===== config.mk =====
export PLATFORM = ihp-sg13g2
export DESIGN_NAME = reset_request_gen
export DESIGN_NICKNAME = d
export VERILOG_FILES = /design/src/rtl/reset_request_gen.sv
export SDC_FILE = /design/constraint.sdc
export NUM_CORES = 1
export LEC_CHECK = 0
export ABC_AREA = 1
export ABC_CLOCK_PERIOD_IN_PS = 1100
export BUFFER_PORTS_ARGS = -buffer_cell sg13g2_buf_2
export CAP_MARGIN = 20
export CORE_MARGIN = 20
export CORE_UTILIZATION = 45
export CTS_BUF_LIST = sg13g2_buf_16
export DETAILED_ROUTE_END_ITERATION = 16
export PLACE_DENSITY = 0.64
export SYNTH_ARGS = -nofsm -noshare
export SYNTH_HDL_FRONTEND = slang
export SYNTH_SLANG_ARGS = --single-unit

===== constraint.sdc =====
create_clock -name clk -period 1.1 [get_ports clk]
set_input_delay 0.165 -clock clk [delete_from_list [all_inputs] [get_ports clk]]
set_output_delay 0.165 -clock clk [all_outputs]
set_load 0.01 [all_outputs]

===== src/rtl/reset_request_gen.sv =====
// reset_request_gen: source end of the core reset path. Collects power-on, debounced
// push-button, software and watchdog reset requests, stretches each accepted request into a
// fixed-width reset_req pulse followed by a hold-off window, and records the cause.
module reset_request_gen #(
   parameter int unsigned DEBOUNCE_CYCLES = 16,
   parameter int unsigned PULSE_CYCLES    = 8,
   parameter int unsigned HOLDOFF_CYCLES  = 4,
   parameter int unsigned WDT_WIDTH       = 16
) (
   input  logic                 clk,
   input  logic                 reset_n,
   input  logic                 btn_in,
   input  logic                 sw_req,
   input  logic                 wdt_en,
   input  logic [WDT_WIDTH-1:0] wdt_load,
   input  logic                 wdt_kick,
   input  logic                 cause_clr,
   output logic                 reset_req,
   output logic [2:0]           cause,
   output logic                 busy
);

   // Debounce counter only has to reach DEBOUNCE_CYCLES-1.
   localparam int unsigned DbW = $clog2(DEBOUNCE_CYCLES);
   // One counter is shared by the pulse and hold-off phases.
   localparam int unsigned CntMax = (PULSE_CYCLES > HOLDOFF_CYCLES) ? PULSE_CYCLES :
                                                                      HOLDOFF_CYCLES;
   localparam int unsigned CntW = (CntMax > 1) ? $clog2(CntMax) : 1;

   localparam logic [DbW-1:0]       DbLast    = DbW'(DEBOUNCE_CYCLES - 1);
   localparam logic [DbW-1:0]       DbOne     = DbW'(1);
   localparam logic [CntW-1:0]      PulseLast = CntW'(PULSE_CYCLES - 1);
   localparam logic [CntW-1:0]      HoldLast  = CntW'(HOLDOFF_CYCLES - 1);
   localparam logic [CntW-1:0]      CntOne    = CntW'(1);
   localparam logic [WDT_WIDTH-1:0] WdtOne    = WDT_WIDTH'(1);

   typedef enum logic [1:0] {
      StIdle,
      StAssert,
      StHoldoff
   } state_e;

   // Button path
   logic           sync1_q, sync2_q;
   logic [DbW-1:0] db_cnt_q, db_cnt_d;
   logic           db_level_q, db_level_d;
   logic           btn_evt_q, btn_evt_d;

   // Watchdog
   logic [WDT_WIDTH-1:0] wdt_cnt_q, wdt_cnt_d;
   logic                 wdt_evt_q, wdt_evt_d;

   // Sequencer
   state_e          state_q, state_d;
   logic [CntW-1:0] cnt_q, cnt_d;
   logic [2:0]      cause_q, cause_d;
   logic            reset_req_q, busy_q;
   logic [2:0]      evt;

   assign evt = {wdt_evt_q, sw_req, btn_evt_q};

   // Debounce: level follows the synced pin only after DEBOUNCE_CYCLES differing samples.
   always_comb begin
      db_cnt_d   = db_cnt_q;
      db_level_d = db_level_q;
      if (sync2_q == db_level_q) begin
         db_cnt_d = '0;
      end else if (db_cnt_q == DbLast) begin
         db_cnt_d   = '0;
         db_level_d = sync2_q;
      end else begin
         db_cnt_d = db_cnt_q + DbOne;
      end
      // Only a press produces an event; release is tracked silently.
      btn_evt_d = db_level_d & ~db_level_q;
   end

   // Synchroniser, debounce state and registered button event.
   always_ff @(posedge clk or negedge reset_n) begin
      if (!reset_n) begin
         sync1_q    <= 1'b0;
         sync2_q    <= 1'b0;
         db_cnt_q   <= '0;
         db_level_q <= 1'b0;
         btn_evt_q  <= 1'b0;
      end else begin
         sync1_q    <= btn_in;
         sync2_q    <= sync1_q;
         db_cnt_q   <= db_cnt_d;
         db_level_q <= db_level_d;
         btn_evt_q  <= btn_evt_d;
      end
   end

   // Watchdog: reload when disabled, kicked or sequencer busy; otherwise count down.
   always_comb begin
      wdt_cnt_d = wdt_cnt_q - WdtOne;
      wdt_evt_d = 1'b0;
      if (!wdt_en || wdt_kick || (state_q != StIdle)) begin
         wdt_cnt_d = wdt_load;
      end else if (wdt_cnt_q == WdtOne) begin
         wdt_cnt_d = wdt_load;
         wdt_evt_d = (wdt_load != '0);
      end
   end

   // Watchdog counter and registered expiry event. The counter leaves reset with the
   // sequencer in StAssert, so it is reloaded from wdt_load on the first clock anyway.
   always_ff @(posedge clk or negedge reset_n) begin
      if (!reset_n) begin
         wdt_cnt_q <= '0;
         wdt_evt_q <= 1'b0;
      end else begin
         wdt_cnt_q <= wdt_cnt_d;
         wdt_evt_q <= wdt_evt_d;
      end
   end

   // Sequencer next state, phase counter and cause capture.
   always_comb begin
      state_d = state_q;
      cnt_d   = cnt_q;
      cause_d = cause_q;
      case (state_q)
         StIdle: begin
            if (evt != 3'b000) begin
               state_d = StAssert;
               cnt_d   = '0;
            end
         end
         StAssert: begin
            if (cnt_q == PulseLast) begin
               state_d = StHoldoff;
               cnt_d   = '0;
            end else begin
               cnt_d = cnt_q + CntOne;
            end
         end
         StHoldoff: begin
            if (cnt_q == HoldLast) begin
               state_d = StIdle;
               cnt_d   = '0;
            end else begin
               cnt_d = cnt_q + CntOne;
            end
         end
         default: begin
            state_d = StIdle;
            cnt_d   = '0;
         end
      endcase
      // A capture beats a simultaneous clear.
      if ((state_q == StIdle) && (evt != 3'b000)) begin
         cause_d = evt;
      end else if (cause_clr) begin
         cause_d = 3'b000;
      end
   end

   // Sequencer state and registered outputs.
   always_ff @(posedge clk or negedge reset_n) begin
      if (!reset_n) begin
         state_q     <= StAssert;
         cnt_q       <= '0;
         cause_q     <= 3'b000;
         reset_req_q <= 1'b1;
         busy_q      <= 1'b1;
      end else begin
         state_q     <= state_d;
         cnt_q       <= cnt_d;
         cause_q     <= cause_d;
         reset_req_q <= (state_d == StAssert);
         busy_q      <= (state_d != StIdle);
      end
   end

   assign reset_req = reset_req_q;
   assign busy      = busy_q;
   assign cause     = cause_q;

endmodule


==> load_flow_metrics.sql, run 1 <==
INSERT INTO impl_metrics (metric_group, metric, value, unit) VALUES
('finish', 'syn2layout_area_growth', '26.1', '%'),
('global_routing', 'first_global_vias', '1488', ''),
('setup_path', 'crit_path_end_kind', 'flop', ''),
('route', 'wirelength_per_cell', '19.7', 'um'),
('clock_tree', 'clk_transition_reported_paths', '20', 'ps'),
('placed_design', 'post-place-ws', '63.0', 'ps'),
('setup_path', 'cp.arrival', '1050', 'ps'),
('synthesis', 'yosys_warnings', '1', ''),
('pwr', 'power_total', '4.37', 'mW'),
('pwr', 'power_density', '1090', 'nW/um^2'),
('clock_tree', 'cts_root_buf', 'sg13g2_buf_16', ''),
('synthesis', 'synth_fp_nets', '231', ''),
('synthesis', 'yosysMostFrequentCell', 'sg13g2_nand2_1', ''),
('sta', 'setup-violations-final', '0', ''),
('pwr', 'power.static_leakage', '191', 'nW'),
('route', 'drtAntennaViolNets', '0', ''),
('global_routing', 'grt_max_degree', '9', ''),
('sta', 'fmax', '0.989', 'GHz'),
('die', 'core', '6630', 'um^2'),
('sta', 'final-max-slew-violation-count', '0', ''),
('setup_path', 'critPathRequiredTime', '1140', 'ps'),
('route', 'drt_pass1_iterations', '4', ''),
('route', 'route.detailed.vias_per_inst', '5.37', ''),
('run', 'max_cap_viol_count', '0', ''),
('synthesis', 'synthFlopType', 'sg13g2_dfrbpq_1', ''),
('setup_path', 'worst-setup-path-type', 'reg2reg', ''),
('clock_tree', 'numCtsBuffers', '9', ''),
('synthesis', 'synth_top_cells_by_count', 'sg13g2_nand2_1, sg13g2_dfrbpq_1, sg13g2_inv_1', ''),
('sta', 'grt_setup_unrepaired', 'true', ''),
('clock_tree', 'clock_sinks', '34', ''),
('sta', 'slew_at_the_pin_with_the_worst_max_slew_slack', '240', 'ps'),
('sta', 'min_period', '1010', 'ps'),
('global_routing', 'antenna_found_initial', '0', ''),
('pwr', 'vdd_ir_drop_max', '0.00690', 'V'),
('status', 'outcome', 'finished clean', ''),
('clock_tree', 'cts_tree', 'built', ''),
('sta', 'finalHoldViolCount', '0', ''),
('clock_tree', 'clk-insertion-delay-late', '160', 'ps'),
('global_routing', 'grt_residual_overflow', '0', ''),
('setup_path', 'worstReg2RegStart', 'wdt_cnt_q[11]$_DFF_PN0_', ''),
('finish', 'post-route-util', '0.606', ''),
('finish', 'num-nets-final', '285', ''),
('finish', 'n_antenna_cell', '0', ''),
('placed_design', 'hpwl_after_detailed_placement', '4080', 'um'),
('finish', 'final_layout_size_suffix_gt1_frac', '0.282', ''),
('route', 'remaining_drc_errors', '0', ''),
('route', 'wirelength', '5230', 'um'),
('synthesis', 'synthesis.area_per_instance', '15.3', 'um^2'),
('clock_tree', 'cts_hold_buffers', '0', ''),
('placed_design', 'port_buffers', '27', ''),
('die', 'n_tap_cell', '0', ''),
('synthesis', 'synth_top_cell_by_area', 'sg13g2_dfrbpq_1', ''),
('synthesis', 'biggest_area_contributors_in_the_synthesized_netlist', 'sg13g2_dfrbpq_1, sg13g2_nand2_1, sg13g2_nand2_2, sg13g2_nor2_1, sg13g2_inv_1', ''),
('worst_hold_path', 'worst_hold_path.num_cells', '1', ''),
('sta', 'timing.final.crit_share', '0.919', ''),
('die', 'num_rows', '21', ''),
('die', 'die_area', '15400', 'um^2'),
('synthesis', 'yosysUniqueCellTypes', '23', ''),
('die', 'number_of_primary_i_o_pins', '28', ''),
('clock_tree', 'maximum_buffer_depth_of_the_clock_tree', '2', ''),
('route', 'routed-via-count', '1429', ''),
('die', 'floorplan.die.height', '124', 'um'),
('global_routing', 'groute.usage.overall', '0.0510', ''),
('synthesis', 'synth_sequential_area_ratio', '0.523', ''),
('placed_design', 'place.gp.congestion', '0.506', ''),
('finish', 'nFillCells', '354', ''),
('route', 'first_iter_violations', '37', ''),
('sta', 'hold-worst-slack', '93.8', 'ps'),
('synthesis', 'synth_top_area_share', '0.523', ''),
('sta', 'max_fanout_violation_count', '0', ''),
('synthesis', 'synthesis.instances', '208', '');
[power breakdown]
group	internal (mW)	switching [mW]	total [mW]
clock	1.20	0.447	1.65
combinational	0.291	0.351	0.642
sequential	1.98	0.101	2.08
total	3.47	0.899	4.37
[worst paths after layout]
path	to	slack [ps]
min	sync1_q$_DFF_PN0_	90
max	wdt_cnt_q[10]$_DFF_PN0_	90
min in group asynchronous	sync2_q$_DFF_PN0_	230
max reg2reg	wdt_cnt_q[10]$_DFF_PN0_	90
min reg2reg	sync2_q$_DFF_PN0_	190
max in group asynchronous	wdt_cnt_q[9]$_DFF_PN0_	560
[cells in the final DEF (no fill, tap or decap), types with 7 or more instances in the layout]
cell type and count:
sg13g2_buf_1 14, sg13g2_buf_16 9, sg13g2_buf_2 27, sg13g2_dfrbpq_1 31, sg13g2_inv_1 30, sg13g2_nand2_1 40, sg13g2_nand2_2 21, sg13g2_nand3_1 10
sg13g2_nor2_1 16, sg13g2_nor2_2 7, sg13g2_o21ai_1 11
[per-layer routing]
layer / routed length, um / vias up / global-route usage / part of all wire
Metal1: - / 808 / - / -
Metal2: 2820 / 599 / 0.124 / 0.54
Metal3: 2330 / 22 / 0.0843 / 0.45
Metal4: 88 / 0 / 0 / 0.017
Metal5: 0 / - / 0 / 0
[state kept, by name, indices dropped and copies added (netlist names)]
register    count
wdt_cnt_q      16
db_cnt_q        4
cause           3
cnt_q           3
state_q         2
btn_evt_q       1
busy            1
db_level_q      1
sync1_q         1
sync2_q         1
wdt_evt_q       1
[what timing repair did]
item,in CTS,in global routing
setup endpoints to repair,0,16
setup buffers,0,4
resized for setup,0,7
endpoints found under the hold margin,0,0
[critical path, stage by stage (launching register included)]
cell and delay (ps):
sg13g2_dfrbpq_1 190, sg13g2_nor2_2 80, sg13g2_nand3_1 130, sg13g2_inv_1 60
sg13g2_nand4_1 160, sg13g2_nand2_2 90, sg13g2_buf_8 100, sg13g2_nand2_1 60
sg13g2_nand2b_1 40
[per-stage QoR]
stage	cell area (um^2)	TNS (ps)	instances
global route	4020	-61.8	266
detailed placement	3530	0	247
CTS	3970	0	262
finish	4020	0	266
floorplan	3190	0	208
global placement	3530	0	247
[final cells by class]
type | instances | area (um^2) | area share
flip-flops and latches | 34 | 1670 | 0.416
multi-input cells | 145 | 1320 | 0.330
repair buffers | 45 | 423 | 0.105
clock buffers | 9 | 408 | 0.102
inverters | 27 | 160 | 0.0397
clock inverters | 6 | 32.7 | 0.00813
[kinds of logic after synthesis]
kind of cell,Yosys count,synth area share
flip-flops,34,0.523
buffers and inverters,29,0.0649
AND/OR/NAND/NOR,123,0.342
AO/OA/AOI/OAI,18,0.0524
XOR/XNOR,4,0.0182
Note: power is estimated with default switching activity, not from simulation.
==> inputs of run 2 (changes only) <==
--- a/config.mk
+++ b/config.mk
@@ -10,10 +10,10 @@
 export BUFFER_PORTS_ARGS = -buffer_cell sg13g2_buf_2
 export CAP_MARGIN = 20
 export CORE_MARGIN = 20
-export CORE_UTILIZATION = 45
+export CORE_UTILIZATION = 56
 export CTS_BUF_LIST = sg13g2_buf_16
 export DETAILED_ROUTE_END_ITERATION = 16
-export PLACE_DENSITY = 0.64
+export PLACE_DENSITY = 0.78
 export SYNTH_ARGS = -nofsm -noshare
 export SYNTH_HDL_FRONTEND = slang
 export SYNTH_SLANG_ARGS = --single-unit
==> load_flow_metrics.sql, run 2 (synthesized netlist as in run 1, its figures left out) <==
INSERT INTO impl_metrics (metric_group, metric, value, unit) VALUES
('setup_path', 'worstReg2RegStart', 'wdt_cnt_q[6]$_DFF_PN0_', ''),
('pwr', 'power.static_leakage', '117', 'nW'),
('die', 'n_tap_cell', '0', ''),
('setup_path', 'cp.arrival', '1090', 'ps'),
('sta', 'max-slew-margin-rel', '0.912', ''),
('finish', 'top_register', 'wdt_cnt_q', ''),
('worst_hold_path', 'worst_hold_path.num_cells', '1', ''),
('setup_path', 'max_stage_delay', '220', 'ps'),
('pwr', 'power_density', '1090', 'nW/um^2'),
('setup_path', 'worst_path_most_repeated_cell', 'sg13g2_nand2_1', ''),
('die', 'die_area', '13300', 'um^2'),
('clock_tree', 'clock_sinks', '34', ''),
('route', 'route.detailed.vias_per_inst', '5.37', ''),
('placed_design', 'placed_cell_area', '3510', 'um^2'),
('setup_path', 'r2r_cells', '8', ''),
('placed_design', 'port_buffers', '27', ''),
('route', 'wirelength_per_cell', '20.5', 'um'),
('die', 'chip_width', '115', 'um'),
('setup_path', 'critPathLaunchType', 'flop', ''),
('route', 'first_iter_violations', '61', ''),
('clock_tree', 'cts_root_buf', 'sg13g2_buf_16', ''),
('sta', 'setup-violations-final', '0', ''),
('finish', 'largest_register_ffs', '16', ''),
('finish', 'biggestRegsByFlops', 'wdt_cnt_q: 16 flops, db_cnt_q: 4 flops', ''),
('finish', 'final_layout_size_suffix_gt1_frac', '0.293', ''),
('clock_tree', 'clk_transition_reported_paths', '20', 'ps'),
('route', 'routed-via-count', '1412', ''),
('global_routing', 'grt_max_degree', '9', ''),
('sta', 'final-max-slew-violation-count', '0', ''),
('route', 'drtAntennaViolNets', '0', ''),
('finish', 'syn2layout_area_growth', '25.9', '%'),
('route', 'wirelength', '5390', 'um'),
('sta', 'fin_skew', '3.55', 'ps'),
('clock_tree', 'numCtsBuffers', '9', ''),
('worst_hold_path', 'hp-class', 'in2reg', ''),
('global_routing', 'antenna_found_initial', '0', ''),
('placed_design', 'hpwl_after_detailed_placement', '3980', 'um'),
('finish', 'nFillCells', '238', ''),
('setup_path', 'critPathRequiredTime', '1140', 'ps'),
('pwr', 'vdd_ir_drop_max', '0.0167', 'V'),
('finish', 'num-nets-final', '282', ''),
('clock_tree', 'maximum_buffer_depth_of_the_clock_tree', '2', ''),
('finish', 'final_design_area_no_fill', '4010', 'um^2'),
('setup_path', 'crit_path_end_kind', 'flop', ''),
('global_routing', 'grt_pass1_wl', '8810', 'um'),
('die', 'number_of_primary_i_o_pins', '28', ''),
('die', 'initial_utilization', '0.592', ''),
('die', 'core', '5380', 'um^2'),
('worst_hold_path', 'hold_start', 'btn_in', ''),
('clock_tree', 'cts_hold_buffers', '0', ''),
('clock_tree', 'clk-insertion-delay-late', '160', 'ps'),
('route', 'remaining_drc_errors', '0', ''),
('finish', 'n_antenna_cell', '0', ''),
('global_routing', 'first_global_vias', '1481', ''),
('setup_path', 'crit_path_max_fanout', '8', ''),
('finish', 'leading_cell_types_in_the_layout_fill_and_taps_excluded', 'sg13g2_nand2_1, sg13g2_dfrbpq_1, sg13g2_inv_1', ''),
('die', 'num_rows', '19', ''),
('setup_path', 'worst-setup-path-type', 'reg2reg', ''),
('sta', 'max_fanout_violation_count', '0', ''),
('finish', 'layout.cells.most_common', 'sg13g2_nand2_1', ''),
('clock_tree', 'h-tree-depth', '3', ''),
('pwr', 'power_total', '4.37', 'mW'),
('global_routing', 'groute.usage.overall', '0.0589', ''),
('setup_path', 'crit_chain', 'nor2_1 > nand2_1 > inv_2 > nand4_1 > nand2_2 > buf_8 > nand2_1 > nand2_1', ''),
('sta', 'min_period', '1060', 'ps'),
('sta', 'fmax', '0.947', 'GHz'),
('placed_design', 'place.gp.congestion', '0.518', ''),
('global_routing', 'grt_residual_overflow', '0', ''),
('status', 'outcome', 'finished clean', ''),
('sta', 'timing.final.crit_share', '0.960', ''),
('run', 'max_cap_viol_count', '0', ''),
('sta', 'slew_at_the_pin_with_the_worst_max_slew_slack', '220', 'ps'),
('setup_path', 'slowest_stage', 'sg13g2_dfrbpq_1', ''),
('sta', 'finalHoldViolCount', '0', ''),
('setup_path', 'worstSetupStartpoint', 'wdt_cnt_q[6]$_DFF_PN0_', ''),
('clock_tree', 'cts_tree', 'built', ''),
('route', 'drt_pass1_iterations', '4', ''),
('die', 'floorplan.die.height', '115', 'um');
[run 2: through the flow]
stage / utilization / hold WS [ps] / std cells / setup WS [ps] / setup TNS [ps]
2_1_floorplan: - / 184 / 208 / 75.9 / 0
3_3_place_gp: 0.654 / 184 / 246 / 86.4 / 0
3_5_place_dp: 0.654 / 186 / 246 / 76.7 / 0
4_1_cts: 0.735 / 85.4 / 261 / 21.7 / 0
5_1_grt: 0.746 / 82.9 / 263 / -17.2 / -29.4
6_report: 0.746 / 94.4 / 263 / 44.1 / 0
[run 2: path summary, 6_finish.rpt]
check	to	slack, ps
min in group asynchronous	sync1_q$_DFF_PN0_	240
worst min register to register	sync2_q$_DFF_PN0_	190
max in group asynchronous	cnt_q[1]$_DFFE_PN0P_	560
worst max register to register	wdt_cnt_q[15]$_DFF_PN0_	40
worst min-delay path	sync1_q$_DFF_PN0_	90
worst max-delay path	wdt_cnt_q[15]$_DFF_PN0_	40
[run 2: power by group]
part | switching (mW) | internal [mW]
clock network | 0.438 | 1.20
registers | 0.110 | 1.98
logic | 0.354 | 0.286
[run 2: repair_timing]
action / in CTS / in global routing
gates resized for setup: 0 / 9
setup buffers: 0 / 2
setup endpoints to repair: 0 / 16
endpoints found under the hold margin: 0 / 0
[run 2: area by class of cell]
cell class	count	area (um^2)	area share
inverters	27	161	0.0403
clock buffers	9	408	0.102
clock inverters	6	32.7	0.00814
flip-flops and latches	34	1670	0.416
repair buffers	42	396	0.0986
multi-input cells	145	1340	0.335
[run 2: worst max-delay path, delay by kind of cell, from the launching register on]
| kind | cells | cell delay (ps) |
|---|---|---|
| buffers and inverters | 2 | 170 |
| and+or+nand+nor | 6 | 560 |
| DFF | 1 | 220 |
[run 2: routing by layer]
layer	vias up	GRT usage	routed length, um
Metal5	-	0	0
Metal1	794	-	-
Metal3	17	0.0906	2220
Metal4	0	0	71
Metal2	601	0.153	3090
==> inputs of run 3 (changes only) <==
--- a/config.mk
+++ b/config.mk
@@ -10,10 +10,10 @@
 export BUFFER_PORTS_ARGS = -buffer_cell sg13g2_buf_2
 export CAP_MARGIN = 20
 export CORE_MARGIN = 20
-export CORE_UTILIZATION = 56
+export CORE_UTILIZATION = 48
 export CTS_BUF_LIST = sg13g2_buf_16
 export DETAILED_ROUTE_END_ITERATION = 16
-export PLACE_DENSITY = 0.78
+export PLACE_DENSITY = 0.67
 export SYNTH_ARGS = -nofsm -noshare
 export SYNTH_HDL_FRONTEND = slang
 export SYNTH_SLANG_ARGS = --single-unit
==> load_flow_metrics.sql, run 3 (synthesized netlist as in run 1, its figures left out) <==
INSERT INTO impl_metrics (metric_group, metric, value, unit) VALUES
('status', 'outcome', 'finished clean', ''),
('die', 'die_area', '14800', 'um^2'),
('setup_path', 'crit_chain', 'nor2_2 > nand3_1 > inv_1 > nand4_1 > nand2_2 > buf_2 > nand2_1 > nand2b_1', ''),
('pwr', 'vdd_ir_drop_max', '0.00993', 'V'),
('finish', 'post-route-util', '0.657', ''),
('finish', 'n_antenna_cell', '0', ''),
('sta', 'min_period', '1020', 'ps'),
('sta', 'setup-violations-final', '0', ''),
('route', 'first_iter_violations', '42', ''),
('sta', 'max_fanout_violation_count', '0', ''),
('die', 'num_rows', '20', ''),
('global_routing', 'first_global_vias', '1479', ''),
('global_routing', 'groute.usage.overall', '0.0522', ''),
('setup_path', 'crit_path_max_fanout', '4', ''),
('route', 'route.metal4.wl', '82', 'um'),
('finish', 'layout.cells.most_common', 'sg13g2_nand2_1', ''),
('pwr', 'power_density', '1090', 'nW/um^2'),
('finish', 'num-nets-final', '288', ''),
('placed_design', 'hpwl_after_detailed_placement', '4080', 'um'),
('route', 'routed-via-count', '1423', ''),
('setup_path', 'rr_endpoint', 'wdt_cnt_q[10]$_DFF_PN0_', ''),
('route', 'wl_metal3', '2400', 'um'),
('worst_hold_path', 'hold_start', 'btn_in', ''),
('route', 'wirelength', '5250', 'um'),
('finish', 'final_layout_size_suffix_gt1_frac', '0.268', ''),
('die', 'floorplan.die.height', '121', 'um'),
('sta', 'timing.final.crit_share', '0.924', ''),
('route', 'drtAntennaViolNets', '0', ''),
('clock_tree', 'clk-insertion-delay-late', '160', 'ps'),
('sta', 'finalHoldViolCount', '0', ''),
('setup_path', 'critPathLaunchType', 'flop', ''),
('worst_hold_path', 'worst_hold_path.num_cells', '1', ''),
('finish', 'top_register', 'wdt_cnt_q', ''),
('route', 'remaining_drc_errors', '0', ''),
('finish', 'biggestRegsByFlops', 'wdt_cnt_q: 16 flops, db_cnt_q: 4 flops', ''),
('setup_path', 'slowest_stage', 'sg13g2_dfrbpq_1', ''),
('pwr', 'power.static_leakage', '162', 'nW'),
('setup_path', 'cp.arrival', '1060', 'ps'),
('placed_design', 'port_buffers', '27', ''),
('clock_tree', 'numCtsBuffers', '9', ''),
('setup_path', 'worst-setup-path-type', 'reg2reg', ''),
('sta', 'fmax', '0.984', 'GHz'),
('worst_hold_path', 'min_delay_worst_endpoint', 'sync1_q$_DFF_PN0_', ''),
('setup_path', 'critPathRequiredTime', '1140', 'ps'),
('global_routing', 'grt_residual_overflow', '0', ''),
('clock_tree', 'h-tree-depth', '3', ''),
('placed_design', 'place.gp.congestion', '0.511', ''),
('global_routing', 'antenna_found_initial', '0', ''),
('route', 'wirelength_per_cell', '19.5', 'um'),
('sta', 'final_worst_setup_slack', '84.1', 'ps'),
('setup_path', 'max_stage_delay', '200', 'ps'),
('setup_path', 'r2r_cells', '8', ''),
('sta', 'grt_setup_unrepaired', 'false', ''),
('placed_design', 'post-place-ws', '31.4', 'ps'),
('route', 'drt_pass1_iterations', '4', ''),
('global_routing', 'grt_max_degree', '9', ''),
('sta', 'final-max-slew-violation-count', '0', ''),
('die', 'number_of_primary_i_o_pins', '28', ''),
('die', 'core', '6130', 'um^2'),
('sta', 'hold-worst-slack', '97.8', 'ps'),
('die', 'chip_width', '121', 'um'),
('route', 'route.detailed.vias_per_inst', '5.29', ''),
('clock_tree', 'cts_root_buf', 'sg13g2_buf_16', ''),
('die', 'n_tap_cell', '0', ''),
('clock_tree', 'cts_tree', 'built', ''),
('finish', 'final_design_area_no_fill', '4030', 'um^2'),
('route', 'metal2_routed_length', '2770', 'um'),
('finish', 'leading_cell_types_in_the_layout_fill_and_taps_excluded', 'sg13g2_nand2_1, sg13g2_dfrbpq_1, sg13g2_inv_1, sg13g2_buf_2, sg13g2_nand2_2', ''),
('global_routing', 'grt_pass1_wl', '8290', 'um'),
('setup_path', 'worstReg2RegStart', 'wdt_cnt_q[10]$_DFF_PN0_', ''),
('finish', 'nFillCells', '307', ''),
('sta', 'max-slew-margin-rel', '0.905', ''),
('placed_design', 'placed_cell_area', '3550', 'um^2'),
('clock_tree', 'maximum_buffer_depth_of_the_clock_tree', '2', ''),
('sta', 'fin_skew', '2.66', 'ps'),
('sta', 'setup_total_negative_slack', '0', 'ps'),
('sta', 'slew_at_the_pin_with_the_worst_max_slew_slack', '238', 'ps'),
('setup_path', 'timing.reg2reg.setup_slack', '80', 'ps'),
('clock_tree', 'clock_sinks', '34', ''),
('run', 'max_cap_viol_count', '0', ''),
('die', 'initial_utilization', '0.520', ''),
('worst_hold_path', 'hp-class', 'in2reg', ''),
('clock_tree', 'clk_transition_reported_paths', '20', 'ps'),
('setup_path', 'crit_path_end_kind', 'flop', ''),
('finish', 'largest_register_ffs', '16', ''),
('finish', 'syn2layout_area_growth', '26.5', '%');
## run 3: cell count changes in the layout (fill, tap and decap cells not counted)
cell,before,now
sg13g2_buf_2,28,30
sg13g2_nor4_2,1,0
sg13g2_buf_1,11,15
sg13g2_nor2_1,16,19
sg13g2_inv_1,29,30
sg13g2_nor2_2,7,4
sg13g2_dfrbpq_1,32,34
sg13g2_inv_2,2,1
sg13g2_dfrbpq_2,2,0
sg13g2_nor4_1,4,5
## run 3: worst max-delay path: cells and delay by family (launching register included)
family	cells	cell delay (ps)
AND/OR/NAND/NOR	6	530
flip-flops	1	200
buffers and inverters	2	170
## run 3: how the worst max path moves through the flow
stage,from,cells past startpoint,to
6_report,wdt_cnt_q[10]$_DFF_PN0_,8,wdt_cnt_q[10]$_DFF_PN0_
2_1_floorplan,state_q[0]$_DFF_PN1_,8,wdt_cnt_q[13]$_DFF_PN0_
3_3_place_gp,wdt_cnt_q[10]$_DFF_PN0_,8,wdt_cnt_q[11]$_DFF_PN0_
5_1_grt,state_q[0]$_DFF_PN1_,7,wdt_cnt_q[3]$_DFF_PN0_
3_5_place_dp,wdt_cnt_q[10]$_DFF_PN0_,8,wdt_cnt_q[9]$_DFF_PN0_
4_1_cts,wdt_cnt_q[11]$_DFF_PN0_,8,wdt_cnt_q[9]$_DFF_PN0_
## run 3: what timing repair did
item | in CTS | in global routing
setup endpoints to repair | 0 | 16
setup buffers | 0 | 3
hold buffers | 0 | 0
gates resized for setup | 0 | 4
## run 3: per-layer routing
layer	part of all wire	vias up	track usage
Metal3	0.46	11	0.0907
Metal5	0	-	0
Metal1	-	809	-
Metal4	0.016	0	0
Metal2	0.53	603	0.122
## run 3: where the power goes
group / switching, mW / internal [mW]
Combinational: 0.357 / 0.293
Clock: 0.449 / 1.20
Sequential: 0.0978 / 1.97
## run 3: cell type report
cell class	count	area [um^2]	area share
clock inverter	6	32.7	0.00810
multi-input combinational	145	1320	0.328
timing repair buffer	48	443	0.110
sequential	34	1670	0.413
clock buffer	9	408	0.101
inverter	27	160	0.0396
## run 3: per-stage QoR
step	std cells	total power, mW
floorplan	208	2.51
global placement	251	2.72
detailed placement	251	2.73
CTS	266	4.40
global route	269	4.55
finish	269	4.37
